$ cat config.mk
export PLATFORM = asap7
export DESIGN_NAME = i2s_frame_tracker
export DESIGN_NICKNAME = d
export VERILOG_FILES = /design/src/rtl/i2s_frame_tracker.sv
export SDC_FILE = /design/constraint.sdc
export NUM_CORES = 1
export LEC_CHECK = 0
export BUFFER_PORTS_ARGS = -buffer_cell BUFx2_ASAP7_75t_R
export CAP_MARGIN = 15
export CORE_MARGIN = 1
export CORE_UTILIZATION = 56
export CORNER = TC
export CTS_CLUSTER_SIZE = 28
export DETAILED_ROUTE_END_ITERATION = 10
export PLACE_DENSITY = 0.88
export SLEW_MARGIN = 0
export SYNTH_ARGS = -nofsm -noshare
export SYNTH_HDL_FRONTEND = slang
export SYNTH_SLANG_ARGS = --single-unit
$ cat constraint.sdc
# times in ps, capacitances in fF
create_clock -name clk -period 370 [get_ports clk]
set_clock_uncertainty 5 [all_clocks]
set_input_delay 18.5 -clock clk [delete_from_list [all_inputs] [get_ports clk]]
set_output_delay 18.5 -clock clk [all_outputs]
set_load 1 [all_outputs]
$ cat src/rtl/i2s_frame_tracker.sv
// rtl/i2s_frame_tracker.sv - bit/slot position tracker for I2S or TDM serial audio
// Synchronises bclk/lrclk into clk, counts bit and slot position, and locks onto sync events.
module i2s_frame_tracker #(
  parameter int W_SLOT      = 32,
  parameter int N_SLOTS     = 2,
  parameter int SYNC_MODE   = 0,
  parameter int DELAY       = 1,
  parameter int SYNC_STAGES = 2,
  parameter int LOCK_SYNCS  = 2
) (
  input  logic                                        clk,
  input  logic                                        rst_n,
  input  logic                                        bclk,
  input  logic                                        lrclk,
  output logic                                        bit_tick,
  output logic [$clog2(W_SLOT)-1:0]                   bit_cnt,
  output logic [((N_SLOTS > 2) ? $clog2(N_SLOTS) : 1)-1:0] slot_cnt,
  output logic                                        slot_start,
  output logic                                        slot_last,
  output logic                                        frame_start,
  output logic                                        locked,
  output logic                                        err
);

  localparam int BW = $clog2(W_SLOT);
  localparam int SW = (N_SLOTS > 2) ? $clog2(N_SLOTS) : 1;
  localparam int GW = $clog2(LOCK_SYNCS + 1);

  typedef enum logic [1:0] {UNLOCKED, ACQUIRE, LOCKED} state_t;
  localparam state_t FIRST = (LOCK_SYNCS <= 1) ? LOCKED : ACQUIRE;

  logic [SYNC_STAGES-1:0] bclk_sr, lrclk_sr;
  logic                   bclk_d, lr_prev, pend, pend_lvl;
  state_t                 state;
  logic [GW-1:0]          good_cnt, good_inc;

  logic          tick, lr_s, sync_edge, apply, app_lvl;
  logic          bit_wrap, slot_wrap, good_sync, missing, active, lock_now;
  logic [BW-1:0] nat_bit, nb;
  logic [SW-1:0] nat_slot, tgt_slot, ns;

  always_comb begin
    lr_s      = lrclk_sr[SYNC_STAGES-1];
    tick      = bclk_d & ~bclk_sr[SYNC_STAGES-1];
    sync_edge = (SYNC_MODE != 0) ? (lr_s & ~lr_prev) : (lr_s ^ lr_prev);
    apply     = (DELAY == 0) ? sync_edge : pend;
    app_lvl   = (DELAY == 0) ? lr_s : pend_lvl;
    bit_wrap  = (bit_cnt == BW'(W_SLOT - 1));
    slot_wrap = (slot_cnt == SW'(N_SLOTS - 1));
    nat_bit   = bit_wrap ? '0 : bit_cnt + 1'b1;
    nat_slot  = slot_cnt;
    if (bit_wrap) nat_slot = slot_wrap ? '0 : slot_cnt + 1'b1;
    // I2S: lrclk low selects the left slot (0), high the right slot (1)
    tgt_slot  = (SYNC_MODE != 0) ? '0 : SW'(app_lvl);
    good_sync = (nat_bit == '0) && (nat_slot == tgt_slot);
    missing   = bit_wrap && ((SYNC_MODE == 0) || slot_wrap);
    nb        = apply ? '0 : nat_bit;
    ns        = apply ? tgt_slot : nat_slot;
    active    = apply || (state != UNLOCKED);
    good_inc  = good_cnt + 1'b1;
    lock_now  = (good_inc >= GW'(LOCK_SYNCS));
  end

  always_ff @(posedge clk or negedge rst_n) begin
    if (!rst_n) begin
      bclk_sr     <= '0;
      lrclk_sr    <= '0;
      bclk_d      <= 1'b0;
      lr_prev     <= 1'b0;
      pend        <= 1'b0;
      pend_lvl    <= 1'b0;
      state       <= UNLOCKED;
      good_cnt    <= '0;
      bit_tick    <= 1'b0;
      bit_cnt     <= '0;
      slot_cnt    <= '0;
      slot_start  <= 1'b0;
      slot_last   <= 1'b0;
      frame_start <= 1'b0;
      locked      <= 1'b0;
      err         <= 1'b0;
    end else begin
      bclk_sr     <= {bclk_sr[SYNC_STAGES-2:0], bclk};
      lrclk_sr    <= {lrclk_sr[SYNC_STAGES-2:0], lrclk};
      bclk_d      <= bclk_sr[SYNC_STAGES-1];
      bit_tick    <= tick;
      slot_start  <= 1'b0;
      slot_last   <= 1'b0;
      frame_start <= 1'b0;
      err         <= 1'b0;
      if (tick) begin
        lr_prev  <= lr_s;
        pend     <= sync_edge;
        pend_lvl <= lr_s;
        if (active) begin
          bit_cnt     <= nb;
          slot_cnt    <= ns;
          slot_start  <= (nb == '0);
          slot_last   <= (nb == BW'(W_SLOT - 1));
          frame_start <= (nb == '0) && (ns == '0);
        end
        if (apply && ((state == UNLOCKED) || !good_sync)) begin
          err      <= (state == LOCKED);
          state    <= FIRST;
          locked   <= (FIRST == LOCKED);
          good_cnt <= GW'(1);
        end else if (apply) begin
          if (state == ACQUIRE) begin
            good_cnt <= good_inc;
            if (lock_now) begin
              state  <= LOCKED;
              locked <= 1'b1;
            end
          end
        end else if ((state == LOCKED) && missing) begin
          // expected sync never arrived: keep counting but drop lock
          err      <= 1'b1;
          state    <= ACQUIRE;
          locked   <= 1'b0;
          good_cnt <= '0;
        end
      end
    end
  end

endmodule

* Word-level counts from Yosys, hierarchy flattened *
Index checks and enable logic that the tools add are counted.

word-level totals
  output and inout port bits = 12
  bits of input ports = 4
  word-level logic and storage cells = 74
  flip-flop bits (word level) = 23

operators by class
  add/subtract/negate cells = 3
  eq/ne operators = 7
  multiplexer cells = 29
  $lt $le $gt $ge = 1
  reduce and logical (&&, ||, !) cells = 15
  bitwise operators = 4

operators by type and width
  cell                                                    count
  2-to-1 mux 1 bit                                        18
  2-to-1 mux 2 bit                                        9
  equality test 5 bit (second input constant)             2
  logical NOT 5 bit                                       2
  2-to-1 mux 5 bit                                        2
  inequality test 3 x 1 -> 1 bit (second input constant)  2
  adder 5 x 1 -> 5 bit (second input constant)            1
  logical AND 1 bit                                       4
  AND reduction 4 bit                                     1
  AND reduction 3 bit                                     1
  nonzero test 3 bit                                      1
  adder 2 x 1 -> 2 bit (second input constant)            1
  equality test 2 x 1 -> 1 bit (second input constant)    1
  equality test 2 bit (second input constant)             1
  >= comparator 2 bit (second input constant)             1
  logical NOT 2 bit                                       1
  logical OR 1 bit                                        2
  NOT 1 bit                                               2
  AND reduction 2 bit                                     1
  nonzero test 2 bit                                      1
  adder 1 bit (second input constant)                     1
  bitwise AND 1 bit                                       1
  equality test 1 bit                                     1
  logical NOT 1 bit                                       1
  XOR 1 bit                                               1

* Depth between registers and ports, before layout *
Gate-level depths: netlist of the first run.

  depth after elaboration = 10
  mapped depth = 6

* Worst setup path before layout of the first run *
OpenSTA, ideal clock, no wires.

  kind = register to register
  start = register bit_cnt[2]
  end = register good_cnt[1]
  stages on the path, launching flop included = 7
  buffers on the path = 1
  setup slack = 74.0 ps
  data arrival time = 262.4 ps
  setup time = 28.6 ps
  cells stage by stage = DFFASRHQNx1 OR5x1 BUFx6f OR4x1 OA21x2 OA211x2 OAI22x1

on the way
  longest elaborated chain between the ends = 9
  elaborated cells on any way between the ends = 15
  those cells by class = 1 x add/sub; 3 x eq/ne; 3 x mux; 8 x reduce/logical

RTL lines
  element                                                                                line    text
  start, declared                                                                        16      output logic [$clog2(W_SLOT)-1:0] bit_cnt,
  start signal, assigned                                                                 96      bit_cnt <= nb;
  adder 5 x 1 -> 5 bit or equality test 5 bit (tied branches)                            50, 48
  2-to-1 mux 5 bit or 2-to-1 mux 1 bit (tied branches)                                   50, 52
  logical NOT 5 bit or equality test 1 bit (tied branches)                               55      good_sync = (nat_bit == '0) && (nat_slot == tgt_slot);
  logical AND 1 bit                                                                      55
  logical NOT 1 bit                                                                      102     if (apply && ((state == UNLOCKED) || !good_sync)) begin
  logical OR 1 bit                                                                       102
  logical AND 1 bit                                                                      102
  inequality test 3 x 1 -> 1 bit (no source line) or nonzero test 3 bit (tied branches)  n/a
  AND reduction 3 bit (no source line)                                                   n/a
  end signal, assigned                                                                   109     good_cnt <= good_inc;
  end, declared                                                                          35      logic [GW-1:0] good_cnt, good_inc;

Parallel ways exist; a longest one is shown, timed or not.
A chain may end at the register's enable or synchronous reset.

* Final worst setup path of the first run *
Ends and elaborated chain as after synthesis.

==> flow_summary.json, run 1 <==
{
  "critical-path-max-stage-delay_ps": 83,
  "placement_rows": 19,
  "crit_path_cell_count": 5,
  "worst-endpoint-required_ps": 393,
  "crit_path_max_fo": 9,
  "vias_after_detailed_routing": 1092,
  "finalNetCount": 156,
  "worstMarginPinSlew_ps": 108,
  "worst_voltage_drop_across_the_vdd_grid_mv": 3.78,
  "yosys.area.top_type": "DFFASRHQNx1",
  "maxSlewHeadroom_pct": 66.1,
  "dieHeight_microns": 7.28,
  "crit_slowest_cell": "OR5x1",
  "number_of_global_route_vias_before_repair": 1069,
  "worst_hold_path_type": "input pin to async pin",
  "grt_setup_unrepaired": "no",
  "path_class": "flop to flop",
  "layout_common_cells": "BUFx2 (26), DFFASRHQNx1 (22), TIEHIx1 (22)",
  "average_detailed_routed_wire_length_per_instance_microns": 1.38,
  "fin_crit_share_pct": 85.6,
  "final_max_slew_viol_count": 0,
  "final.min_clock_period_ps": 317,
  "ys_types": 25,
  "critical_path.startpoint_type": "flop",
  "power.density_mw_per_mm2": 7860,
  "growth_of_design_area_from_synthesis_to_finish_pct": 23.2,
  "ys_ff_latch": 22,
  "ys_seq_area_share_pct": 53.4,
  "clock_path_buffers": 2,
  "cts-root-buf": "BUFx2",
  "most_common_library_cell_in_the_layout_ignoring_fill_and_taps": "BUFx2",
  "register_clock_pin_slew_on_the_reported_worst_setup_and_hold_paths_ps": 35,
  "timing.final.hold_violations": 0,
  "critical_path.endpoint_type": "flop",
  "clk-insertion-delay-late_ps": 47,
  "power_leakage_uw": 0.0121,
  "cts_repair_resize_count": 0,
  "synth.top_cells.by_area": "DFFASRHQNx1 (53%), INVx1 (5.9%), AO21x1 (4.5%)",
  "synthDominantCellAreaShare_pct": 53.4,
  "cts_buffers": 3,
  "worst_hold_margin_ps": 2.48,
  "drive_above_1_share_pct": 26.7,
  "fillers": 140,
  "gate_count_post_synth": 106,
  "cp.buffers_inverters": 0,
  "h-tree-depth": 1,
  "grt_start_max_net_pins": 23,
  "overflow": 0,
  "synth.cell_area_sq_um": 15.6,
  "tritoncts_clock_tree": "done",
  "pin_count": 16,
  "fp.dieW_microns": 7.28,
  "die_area_sq_um": 53.0,
  "max-cap-violations": 0,
  "ant_nets": 0,
  "critical_path_arrival_ps": 340,
  "detail_route.drc_violations": 0,
  "syn_avg_cell_area_sq_um": 0.147,
  "max_clock_freq_mhz": 3160,
  "routability_cong": 0.484,
  "viasPerCell": 5.81,
  "drt_pre_antenna_iters": 2,
  "postRouteWirelength_microns": 260,
  "status": "completed",
  "grt_pass1_wl_microns": 454,
  "critical-path-top-delay-family": "simple AND/OR/NAND/NOR gates",
  "antenna_cells": 0,
  "synth_warnings": 1,
  "reg2regPathDepth": 5,
  "place_hpwl_microns": 201,
  "floorplan.initialDensity_pct": 58.2,
  "timing.critical_path.cells": "OR5x1 > OR4x1 > OA21x2 > OA211x2 > OAI22x1",
  "setup-violations-final": 0,
  "core_region_area_sq_um": 26.9,
  "tritoncts_num_sinks": 22,
  "tns_ps": 0,
  "grt_usage_pct": 6.76,
  "port_buffers": 15,
  "drt_first_iter_violations": 74
}
-- Yosys cell counts --
master       count
INVx2            1
AND4x1           3
TIEHIx1          1
AND2x2           3
NOR3x1           1
AND3x1           6
OR2x2            2
OA211x2          2
OA21x2           3
OAI21x1          1
OAI22x1          2
DFFASRHQNx1     22
XNOR2x2          1
AO21x1           8
XOR2x2           2
INVx1           21
AND5x1           1
AOI21x1          5
OR3x1            8
OR5x1            1
OR4x1            3
NAND3x1          1
NAND2x1          5
BUFx2            2
BUFx6f           1
-- area by class of cell --
class	instances	area [sq um]	area share, %
timing repair buffer	23	1.68	8.71
clock buffer	3	0.219	1.14
tap	38	1.11	5.75
multi-input combinational	58	5.98	31.0
tie	22	0.962	5.00
inverter	22	0.977	5.07
sequential	22	8.34	43.3
-- flip-flops by register name, indices dropped and copies added, names as in the netlist --
register     count
frame_start      1
bit_cnt          5
state            1
bclk_d           1
slot_start       1
slot_last        1
app_lvl          1
lrclk_sr         2
locked           1
err              1
bclk_sr          2
slot_cnt         1
bit_tick         1
apply            1
good_cnt         2
-- stage by stage --
stage	instances	instance area (sq um)	setup WS, ps	power [uW]	utilization [%]
floorplan	127	16.5	74.0	111	-
global placement	177	18.5	61.5	122	68.7
detailed placement	177	18.5	55.9	123	68.7
CTS	188	19.3	55.4	152	71.7
global route	188	19.3	48.2	157	71.7
finish	188	19.3	53.2	151	71.7
-- cell families after synthesis --
logic type	synth area share [%]
AND/OR/NAND/NOR	20.9
buffers and inverters	8.12
other	0.280
flip-flops	53.4
AO/OA/AOI/OAI	14.3
XOR/XNOR	3.08
-- routing by layer --
metal / up-vias / routed length [microns] / global-route usage, %
M3: 58 / 142 / 14.8
M6: 0 / 0 / 0
M7: - / 0 / 0
M4: 8 / 25 / 2.60
M5: 0 / 5 / 1.50
M2: 609 / 86 / 14.1
M1: 417 / - / -
-- tightest hold or removal path: cells and delay by family --
kind / cells / cell delay (ps)
buffers and inverters: 3 / 75
-- power breakdown --
part | total, uW | switching [uW] | internal, uW | leakage, uW
sequential | 77.8 | 13.9 | 63.8 | 0.00360
combinational | 45.4 | 24.0 | 21.5 | 0.00826
clock | 28.1 | 19.6 | 8.51 | 0.000205
-- path summary, 6_finish.rpt --
path	startpoint	to	slack [ps]
max	bit_cnt[2]$_DFFE_PN0P_	good_cnt[1]$_DFFE_PN0P_	53
min	rst_n	locked$_DFFE_PN0P_	2
max reg2reg	bit_cnt[2]$_DFFE_PN0P_	good_cnt[1]$_DFFE_PN0P_	53
min reg2reg	lrclk_sr[0]$_DFF_PN0_	lrclk_sr[1]$_DFF_PN0_	40
max in group asynchronous	rst_n	bit_cnt[2]$_DFFE_PN0P_	328
min in group clk	lrclk	lrclk_sr[0]$_DFF_PN0_	12
-- repair_timing --
item / CTS / global route
hold buffers: 8 / 0
hold endpoints to repair: 24 / 0
setup endpoints to repair: 0 / 0
setup buffers: 0 / 0
Note: power is estimated with default switching activity, not from simulation.
==> run 2: changes to the inputs <==
- clock period: 370 -> 360 ps (I/O delays scaled with it)
==> flow_summary.json, run 2 (synthesized netlist as in run 1, its figures left out) <==
{
  "path_class": "flop to flop",
  "core_region_area_sq_um": 26.9,
  "dieHeight_microns": 7.28,
  "power.switching_fraction_pct": 36.3,
  "drt_pre_antenna_iters": 2,
  "post_dp_cell_area_sq_um": 18.5,
  "cts-root-buf": "BUFx2",
  "tritoncts_clock_tree": "done",
  "worst_voltage_drop_across_the_vdd_grid_mv": 4.57,
  "final_cell_area_sq_um": 19.5,
  "most_common_library_cell_in_the_layout_ignoring_fill_and_taps": "BUFx2",
  "floorplan.initialDensity_pct": 58.2,
  "number_of_global_route_vias_before_repair": 1049,
  "grt_usage_pct": 6.41,
  "routability_cong": 0.475,
  "clock_group_share_of_total_power_pct": 23.6,
  "cts_repair_resize_count": 0,
  "fin_total_pwr_uw": 166,
  "max_clock_freq_mhz": 3320,
  "register_clock_pin_slew_on_the_reported_worst_setup_and_hold_paths_ps": 36,
  "ctsHoldBuffers": 8,
  "antenna_cells": 0,
  "clk-insertion-delay-late_ps": 48,
  "timing.final.hold_violations": 0,
  "status": "completed",
  "max-cap-violations": 0,
  "power_leakage_uw": 0.0125,
  "worstMarginPinSlew_ps": 111,
  "grt_pass1_wl_microns": 429,
  "postRouteWirelength_microns": 261,
  "critical_path.endpoint_type": "flop",
  "power.density_mw_per_mm2": 8490,
  "terminus_of_the_critical_flop_to_flop_path": "state[0]$_DFFE_PN0P_",
  "worst_hold_path_type": "input pin to async pin",
  "tritoncts_num_sinks": 22,
  "h-tree-depth": 1,
  "tns_ps": 0,
  "grt_setup_unrepaired": "no",
  "rrSetupSlack_ps": 59,
  "growth_of_design_area_from_synthesis_to_finish_pct": 24.9,
  "internal_power_uw": 106,
  "postLayoutSetupSlackWorst_ps": 58.8,
  "placement_rows": 19,
  "postCtsSetupBuffers": 0,
  "maxSlewHeadroom_pct": 65.4,
  "vias_after_detailed_routing": 1087,
  "detail_route.drc_violations": 0,
  "setup-violations-final": 0,
  "reg2regPathDepth": 6,
  "critical_path.reg2reg.startpoint": "bit_cnt[2]$_DFFE_PN0P_",
  "critical_path_arrival_ps": 328,
  "place_hpwl_microns": 199,
  "max_ffs_per_register": 5,
  "grt_start_max_net_pins": 23,
  "die_area_sq_um": 53.0,
  "combinationalPowerShare_pct": 28.3,
  "overflow": 0,
  "sequential_group_share_of_total_power_pct": 48.0,
  "ant_nets": 0,
  "layout_common_cells": "BUFx2 (26), DFFASRHQNx1 (22), TIEHIx1 (22)",
  "final_max_slew_viol_count": 0,
  "fin_crit_share_pct": 83.7,
  "drt_first_iter_violations": 24,
  "fp.dieW_microns": 7.28,
  "pin_count": 16,
  "clock_path_buffers": 2,
  "detailedPlace.worstSlack_ps": 62.9,
  "viasPerCell": 5.72,
  "postLayoutCoreUtil_pct": 72.7,
  "critical_path.startpoint_type": "flop",
  "max_flop_register": "bit_cnt",
  "worst-endpoint-required_ps": 387,
  "average_detailed_routed_wire_length_per_instance_microns": 1.37,
  "final.min_clock_period_ps": 301,
  "crit_path_max_fo": 5,
  "switchingPower_uw": 60.3,
  "drive_above_1_share_pct": 27.6,
  "cts_buffers": 3,
  "finalNetCount": 157,
  "port_buffers": 15
}
## run 2: worst max-delay path by stage
stage | end | start | cells past startpoint
6_report | state[0]$_DFFE_PN0P_ | bit_cnt[2]$_DFFE_PN0P_ | 6
5_1_grt | state[0]$_DFFE_PN0P_ | bit_cnt[2]$_DFFE_PN0P_ | 6
4_1_cts | state[0]$_DFFE_PN0P_ | bit_cnt[2]$_DFFE_PN0P_ | 6
3_5_place_dp | good_cnt[1]$_DFFE_PN0P_ | bit_cnt[2]$_DFFE_PN0P_ | 5
3_3_place_gp | good_cnt[1]$_DFFE_PN0P_ | bit_cnt[2]$_DFFE_PN0P_ | 5
2_1_floorplan | good_cnt[1]$_DFFE_PN0P_ | bit_cnt[2]$_DFFE_PN0P_ | 6
## run 2: per-stage QoR
stage                     hold WS, ps  cells
after floorplan                 -8.16    127
after global placement           18.5    178
after detailed placement         18.5    178
after CTS                        2.77    190
after global routing             2.00    190
final                           0.813    190
## run 2: final cells by class
class / count / area [sq um]
tie cells: 22 / 0.962
fillers: 146 / 7.35
flip-flops and latches: 22 / 8.34
repair buffers: 24 / 1.76
well taps: 38 / 1.11
clock buffers: 4 / 0.394
multi-input cells: 58 / 5.98
inverters: 22 / 0.977
## run 2: routing by layer
layer | vias to the layer above | wire length [microns] | GRT usage, %
M2 | 592 | 87 | 12.0
M5 | 0 | 7 | 1.91
M6 | 0 | 0 | 0
M1 | 420 | - | -
M3 | 66 | 139 | 14.7
M7 | - | 0 | 0
M4 | 9 | 28 | 2.52
## run 2: critical path, cell delays in order, from the launching register on
cell and delay, ps:
DFFASRHQNx1 81, OR5x1 68, BUFx3 33, NOR3x1 15, OA21x2 32, AND3x1 32
AO21x1 19
## run 2: power groups by stage
stage                     Clock (uW)  Sequential, uW  Combinational, uW
final                           39.2            79.6               47.0
after detailed placement           0            81.2               45.5
after global placement             0            80.8               44.5
after global routing            41.7            80.1               49.2
after CTS                       40.0            79.2               47.1
after floorplan                    0            77.7               36.6
==> run 3: changes to the inputs <==
- clock period: 360 -> 307 ps (I/O delays scaled with it)
==> flow_summary.json, run 3 (synthesized netlist as in run 1, its figures left out) <==
{
  "post_layout_nonfiller_instances": 196,
  "average_detailed_routed_wire_length_per_instance_microns": 1.39,
  "h-tree-depth": 1,
  "terminus_of_the_critical_flop_to_flop_path": "good_cnt[1]$_DFFE_PN0P_",
  "grt_setup_unrepaired": "no",
  "drive_above_1_share_pct": 30.4,
  "critical_path_arrival_ps": 318,
  "core_region_area_sq_um": 26.9,
  "cts_repair_resize_count": 0,
  "tritoncts_clock_tree": "done",
  "maxSlewHeadroom_pct": 69.2,
  "finalNetCount": 163,
  "worst_hold_path_type": "input pin to async pin",
  "power.density_mw_per_mm2": 10000,
  "postCtsSetupBuffers": 0,
  "antenna_cells": 0,
  "startpoint": "bit_cnt[1]$_DFFE_PN0P_",
  "clk-insertion-delay-late_ps": 48,
  "grt_usage_pct": 6.80,
  "max_flop_register": "bit_cnt",
  "final_max_slew_viol_count": 0,
  "globalRoutem4Util_pct": 2.60,
  "power_leakage_uw": 0.0134,
  "worst-endpoint-required_ps": 335,
  "placement_rows": 19,
  "setup-violations-final": 0,
  "viasPerCell": 5.78,
  "reg2regPathDepth": 5,
  "register_clock_pin_slew_on_the_reported_worst_setup_and_hold_paths_ps": 38,
  "timing.critical_path.cells": "OR5x1 > OR4x1 > OA21x2 > OA211x2 > OAI22x1",
  "floorplan.initialDensity_pct": 58.2,
  "path_class": "flop to flop",
  "crit_slowest_cell": "DFFASRHQNx1",
  "drt_first_iter_violations": 40,
  "clock_path_buffers": 2,
  "critical_path.startpoint_type": "flop",
  "violations": "hold timing",
  "crit_path_max_fo": 5,
  "drt_pre_antenna_iters": 2,
  "fin_crit_share_pct": 94.4,
  "port_buffers": 15,
  "routability_cong": 0.499,
  "grt_use_m2_pct": 14.6,
  "cts-root-buf": "BUFx2",
  "worst_voltage_drop_across_the_vdd_grid_mv": 5.14,
  "cts_buffers": 3,
  "critical_path.endpoint_type": "flop",
  "detail_route.drc_violations": 0,
  "placedCellCount": 184,
  "critical-path-max-stage-delay_ps": 77,
  "postRouteWirelength_microns": 273,
  "top_usage_layer": "M2",
  "tns_ps": 0,
  "timing.final.hold_violations": 9,
  "final.min_clock_period_ps": 290,
  "max_ffs_per_register": 5,
  "grt_start_max_net_pins": 23,
  "pin_count": 16,
  "fp.dieW_microns": 7.28,
  "status": "finished with violations",
  "dieHeight_microns": 7.28,
  "overflow": 0,
  "number_of_global_route_vias_before_repair": 1081,
  "growth_of_design_area_from_synthesis_to_finish_pct": 28.3,
  "place_hpwl_microns": 205,
  "grt_pass1_wl_microns": 466,
  "rrSetupSlack_ps": 17,
  "die_area_sq_um": 53.0,
  "max_clock_freq_mhz": 3450,
  "most_common_library_cell_in_the_layout_ignoring_fill_and_taps": "BUFx2",
  "critical_path.reg2reg.startpoint": "bit_cnt[1]$_DFFE_PN0P_",
  "layout_common_cells": "BUFx2 (26), DFFASRHQNx1 (22), TIEHIx1 (22)",
  "max-cap-violations": 0,
  "worstMarginPinSlew_ps": 98.5,
  "ant_nets": 0,
  "vias_after_detailed_routing": 1132,
  "grt_util_m3_pct": 14.6,
  "worst_hold_margin_ps": -2.80,
  "tritoncts_num_sinks": 22
}
-- run 3: cell types whose count changed in the layout (fill, tap and decap cells not counted), sizes merged --
cell	before	now
BUF	28	34
-- run 3: what timing repair did --
| action | CTS | global route |
|---|---|---|
| endpoints found under the setup margin | 0 | 0 |
| hold endpoints to repair | 24 | 0 |
| hold buffers | 8 | 0 |
-- run 3: through the flow --
| stage | instance area [sq um] | worst slack, ps | total power (uW) | util [%] | hold slack (ps) |
|---|---|---|---|---|---|
| finish | 20.0 | 17.1 | 200 | 74.6 | -2.80 |
| global route | 20.0 | 12.6 | 207 | 74.6 | 0.0185 |
| CTS | 20.0 | 19.5 | 201 | 74.6 | 0.371 |
| detailed placement | 19.1 | 17.9 | 154 | 71.0 | 15.9 |
| global placement | 19.1 | 24.5 | 153 | 71.0 | 15.8 |
| floorplan | 16.5 | 11.0 | 134 | - | -10.8 |
-- run 3: worst max path at each step --
stage,endpoint,slack (ps),cells past startpoint
2_1_floorplan,good_cnt[1]$_DFFE_PN0P_,11,6
3_3_place_gp,good_cnt[1]$_DFFE_PN0P_,24,5
3_5_place_dp,good_cnt[1]$_DFFE_PN0P_,18,5
4_1_cts,good_cnt[1]$_DFFE_PN0P_,19,5
5_1_grt,good_cnt[1]$_DFFE_PN0P_,13,5
6_report,good_cnt[1]$_DFFE_PN0P_,17,5
-- run 3: critical path, delay by kind of cell, from the launching register on --
kind	cells	cell delay [ps]
AO/OA/AOI/OAI	3	79
AND/OR/NAND/NOR	2	114
flip-flops	1	77
-- run 3: layout make-up --
type	instances	area (sq um)
clock buffers	4	0.394
fillers	132	6.82
inverters	22	0.977
multi-input cells	58	5.98
flip-flops and latches	22	8.34
well taps	38	1.11
tie cells	22	0.962
repair buffers	30	2.29
-- run 3: per-layer routing --
layer / wire (microns) / vias to the layer above
M1: - / 432
M2: 93 / 611
M3: 142 / 81
M4: 33 / 8
M5: 4 / 0
M6: 0 / 0
M7: 0 / -
-- run 3: report_power, final --
| part | switching, uW | total (uW) | internal [uW] | leakage, uW |
|---|---|---|---|---|
| clock | 25.3 | 46.3 | 21.0 | 0.000443 |
| sequential | 13.1 | 90.0 | 76.8 | 0.00360 |
| combinational | 33.9 | 64.2 | 30.2 | 0.00935 |
